## src/rtl/pipe_skid_stage.sv

```systemverilog
// pipe_skid_stage
//   Elastic pipeline register with a 2-entry skid buffer. Sits between two CPU
//   pipeline stages. The payload is opaque, e.g. {instr, PC} at F->D.
//
// Ports
//   clk        single clock, rising edge
//   reset      asynchronous, active-low
//   in_valid   upstream offers in_data
//   in_ready   stage can accept (inverse of the skid valid flop)
//   in_data    upstream payload
//   flush      drop every held entry
//   out_valid  out_data carries a real entry
//   out_ready  downstream accepts this cycle
//   out_data   head payload, or NOP_VAL when empty
//   occupancy  held entries, 0..2
//   stall_cnt  saturating count of cycles with out_valid & !out_ready
module pipe_skid_stage #(
    parameter int                DATA_W  = 64,
    parameter logic [DATA_W-1:0] NOP_VAL = {DATA_W{1'b0}},
    parameter int                CNT_W   = 16
) (
    input  logic              clk,
    input  logic              reset,
    input  logic              in_valid,
    output logic              in_ready,
    input  logic [DATA_W-1:0] in_data,
    input  logic              flush,
    output logic              out_valid,
    input  logic              out_ready,
    output logic [DATA_W-1:0] out_data,
    output logic [1:0]        occupancy,
    output logic [CNT_W-1:0]  stall_cnt
);

    localparam logic [CNT_W-1:0] CNT_MAX = {CNT_W{1'b1}};
    localparam logic [CNT_W-1:0] CNT_ONE = {{(CNT_W-1){1'b0}}, 1'b1};

    logic              main_v, skid_v;
    logic [DATA_W-1:0] main_d, skid_d;
    logic              main_v_nxt, skid_v_nxt;
    logic              ld_main_in, ld_main_skid, ld_skid;
    logic              in_fire, out_fire;

    // in_ready depends only on the skid flop, so out_ready never reaches it
    // combinationally.
    assign in_ready  = ~skid_v;
    assign out_valid = main_v;
    assign out_data  = main_v ? main_d : NOP_VAL;
    assign occupancy = {1'b0, main_v} + {1'b0, skid_v};

    assign in_fire  = in_valid & in_ready;
    assign out_fire = out_valid & out_ready;

    always_comb begin
        main_v_nxt   = main_v;
        skid_v_nxt   = skid_v;
        ld_main_in   = 1'b0;
        ld_main_skid = 1'b0;
        ld_skid      = 1'b0;
        if (flush) begin
            main_v_nxt = 1'b0;
            skid_v_nxt = 1'b0;
        end else if (!main_v) begin
            // skid is never full while main is empty
            if (in_fire) begin
                main_v_nxt = 1'b1;
                ld_main_in = 1'b1;
            end
        end else if (out_fire) begin
            if (skid_v) begin
                // in_ready was low, so no new entry can arrive this cycle
                ld_main_skid = 1'b1;
                skid_v_nxt   = 1'b0;
            end else if (in_fire) begin
                ld_main_in = 1'b1;
            end else begin
                main_v_nxt = 1'b0;
            end
        end else if (in_fire) begin
            ld_skid    = 1'b1;
            skid_v_nxt = 1'b1;
        end
    end

    always_ff @(posedge clk or negedge reset) begin
        if (!reset) begin
            main_v <= 1'b0;
            skid_v <= 1'b0;
        end else begin
            main_v <= main_v_nxt;
            skid_v <= skid_v_nxt;
        end
    end

    // Payload registers carry no reset; the valid bits qualify them.
    always_ff @(posedge clk) begin
        if (ld_main_in)
            main_d <= in_data;
        else if (ld_main_skid)
            main_d <= skid_d;
        if (ld_skid)
            skid_d <= in_data;
    end

    // Not cleared by flush so stall history survives mispredicts.
    always_ff @(posedge clk or negedge reset) begin
        if (!reset)
            stall_cnt <= '0;
        else if (out_valid && !out_ready && stall_cnt != CNT_MAX)
            stall_cnt <= stall_cnt + CNT_ONE;
    end

endmodule

```

## config.mk

```make
export PLATFORM = asap7
export DESIGN_NAME = pipe_skid_stage
export DESIGN_NICKNAME = d
export VERILOG_FILES = /design/src/rtl/pipe_skid_stage.sv
export SDC_FILE = /design/constraint.sdc
export NUM_CORES = 1
export LEC_CHECK = 0
export ABC_AREA = 1
export BUFFER_PORTS_ARGS = -buffer_cell BUFx2_ASAP7_75t_R
export CORE_MARGIN = 1
export CORE_UTILIZATION = 56
export CORNER = TC
export DETAILED_ROUTE_END_ITERATION = 16
export PLACE_DENSITY_LB_ADDON = 0.1
export SYNTH_ARGS = -nofsm -noshare
export SYNTH_HDL_FRONTEND = slang
export SYNTH_SLANG_ARGS = --single-unit
```

## constraint.sdc

```tcl
# times in ps, capacitances in fF
create_clock -name clk -period 300 [get_ports clk]
set_input_delay 15 -clock clk [delete_from_list [all_inputs] [get_ports clk]]
set_output_delay 15 -clock clk [all_outputs]
set_load 5 [all_outputs]
```

==> impl_results.md <==
- Status: finished with violations
- Failing checks: setup timing
- Initial DRT Pass Iterations: 3
- Critical Path, Cell by Cell: BUFx3 > NOR2x2 > AND3x1 > BUFx16f > AOI22x1 > BUFx2 > OAI21x1
- Period utilization: 1.07
- Setup TNS: -466 ps
- Hold Crit Class: in -> reg
- M4 global-route usage: 0.0399
- Post-DP HPWL: 1300 µm
- IO Count: 153
- Reg area: 44.1 µm²
- Gr usage total: 0.105
- GP Congestion: 0.555
- Top Family by Delay on Critical Path: buffers and inverters
- Crit path buf inv count: 3
- Initial Util: 0.565
- Flops & latches, synth: 146
- Final Skew: 5.77 ps
- Fmax: 3.11 GHz
- Distinct cell type count of the synthesized netlist: 30
- CP Launch Type: flop
- Core area: 176 µm²
- Pwr/cell area: 15600 nW/µm²
- Area growth syn-to-layout: 36.3%
- Final-stage net count: 1199
- Hold path depth: 6
- Setup violators final: 53
- Arr. time, crit path: 389 ps
- ANT cells: 0
- Post-synthesis simple-gate area fraction: 0.181
- Placed instance area: 109 µm²
- Number of global-route vias before repair: 7374
- 1st-iter DRT viols: 174
- Clock Tree Buf Depth: 2
- Hold EP: stall_cnt[11]
- Worst slew pin tran: 155 ps
- Hold path startpoint: out_ready
- M3 usage: 0.218
- R2R setup slack: -22 ps
- Gate Count Post-Synth: 697
- GR peak layer: M2
- Compound-Gate Fraction of Synth Area: 0.244
- Seq/Total Area, Yosys: 0.445
- First-pass GRT wire length: 3230 µm
- RR Startpoint: out_valid
- Port Buf Inserts: 152
- Slowest cell on the critical path: DFFASRHQNx1
- Avg WL per Cell: 1.66 µm
- Vias: 7653
- YS warnings: 1
- Hold Vio Cnt, Final: 0
- Die ar.: 235 µm²
- Syn avg cell area: 0.142 µm²
- Leakage power: 119 nW
- Maximum vdd drop: 0.00521 V
- Clk Tree Root Cell: BUFx4
- Critical path's largest stage delay: 75 ps
- Crit path kind: reg -> reg
- Pin count of the biggest net entering global routing: 65
- Setup ws final: -21.6 ps
- DR WL M4: 193 µm
- WP data required: 367 ps
- Worst flop-to-flop path endpoint: main_d[41]
- Main combinational cell family by area after synthesis: compound AO/OA/AOI/OAI gates
- Number of CTS-inserted buffers: 17
- Post-synthesis xor/xnor area fraction: 0.0210
- Mapped Area: 99.3 µm²
- CP max FO: 64
- Layout cell share with drive strength beyond 1: 0.441
- Vias per Instance: 6.17
- Max-slew violations: 0
- Routed wire length: 2070 µm
- Layout fillers: 811
- DRT M2 WL: 745 µm
- Clock latency at the later pin of the worst-skew pair: 84 ps
- Setup crit end kind: flop
- Site Rows: 49
- Max cap viols: 0
- CTS tree: done
- Final instance area: 135 µm²
- Antenna-violating nets left: 0
- Horiz. Die Dim: 15.3 µm
- Post-layout min period: 322 ps
- CTS H-tree lvls: 4
- GR Layer Usage M2: 0.224
- Total gr overflow: 0
- Worst-path clk slew: 16 ps
- Area of the multi-input gates: 44.4 µm²
- DRC Markers: 0
- M3 wire length: 1050 µm
- RSZ-0062 raised after global routing: true
- Max_slew headroom: 0.514
- Worst-case reg-to-reg path depth: 7
- Adder-cell share of the synthesized area: 0
- Utilization after layout: 0.770
- TritonCTS Sinks: 146
- Die Y: 15.3 µm
==> per-stage QoR <==
step | setup WS, ps | instances | total power, mW | hold WS [ps]
2_1_floorplan | 32.9 | 714 | 1.37 | -6.16
3_3_place_gp | 28.3 | 937 | 1.45 | 28.3
3_5_place_dp | 22.1 | 937 | 1.46 | 28.4
4_1_cts | 5.81 | 1168 | 2.10 | -46.9
5_1_grt | -17.6 | 1241 | 2.17 | 0.984
6_report | -21.6 | 1241 | 2.11 | 2.00
==> layer usage <==
layer  share of wire  vias to the layer above
M7                 0                        -
M5             0.037                        0
M1                 -                     3107
M6                 0                        0
M4             0.093                       97
M3              0.51                      409
M2              0.36                     4040
==> power by group <==
part	total, mW	internal, mW	leakage, nW	switching [mW]
clock	0.604	0.370	8.55	0.234
combinational	0.576	0.273	77.7	0.303
sequential	0.935	0.802	32.4	0.133
total	2.11	1.45	119	0.669
==> worst register-to-register path, stage by stage, from the launching register on <==
cell,delay (ps)
DFFASRHQNx1,75
BUFx3,30
NOR2x2,11
AND3x1,38
BUFx16f,33
AOI22x1,80
BUFx2,31
OAI21x1,8
==> synthesized netlist by cell type (all sizes together) <==
library cell  number  area, µm²
NOR2             158       14.0
DFFHQN           128       37.3
INV               85       3.78
AO21              71       6.23
OAI21             71       8.28
AOI22             64       9.33
BUF               44       6.97
NAND2             23       2.07
DFFASRHQN         18       6.82
XOR2              13       2.08
AND2               7      0.729
AND3               4      0.467
NOR3               3      0.481
OA21               2      0.204
OR3                2      0.175
AND4               1      0.102
AO32               1      0.117
AOI21              1      0.117
TIEHI              1     0.0437
==> registers in the layout, indices dropped and copies added (netlist names) <==
name	count
stall_cnt	16
skid_v	1
out_valid	1
skid_d	64
main_d	64
==> how the worst max path moves through the flow <==
stage | startpoint | cells after the start | end | slack (ps)
finish | out_valid | 7 | main_d[41] | -22
global route | out_valid | 7 | main_d[41] | -18
CTS | out_valid | 3 | occupancy[0] | 6
detailed placement | out_valid | 6 | skid_d[6] | 22
global placement | out_valid | 6 | skid_d[6] | 28
floorplan | skid_v | 6 | main_d[0] | 33
==> logic make-up after synthesis <==
logic type	count (synthesis)
compound gates	210
xor+xnor	13
flops	146
other cells	1
simple gates	198
buf+inv	129
==> layout by cell type, fill, tap and decap left out, types with 2 or more instances in the layout <==
cell type and instances:
BUFx4 2, NOR2x2 3, BUFx2 423, BUFx3 5, AO21x1 70, NOR2x1 155
NOR3x1 3, BUFx24 2, INVx3 6, AND2x2 5, OA21x2 2, AOI22x1 64
INVx5 2, OAI21x1 71, INVx2 2, XOR2x2 13, BUFx6f 9, NAND2x1 22
DFFHQNx1 128, BUFx10 21, OR3x1 2, INVx1 82, AND3x1 3, TIEHIx1 18
DFFASRHQNx1 18
==> final cells by class <==
type	instances	share of cell area
multi-input combinational	421	0.328
sequential	146	0.326
timing repair buffer	441	0.248
clock buffer	24	0.0379
inverter	85	0.0279
tap	98	0.0211
tie	18	0.00582
clock inverter	8	0.00506
==> timing repair <==
action                                  4_1_cts  5_1_grt
cloned                                        0        0
hold buffers                                197       73
setup buffers                                 2        0
endpoints found under the hold margin       152       78
endpoints found under the setup margin       66       92
gates resized for setup                      10        7
(Power assumes the default switching activity.)
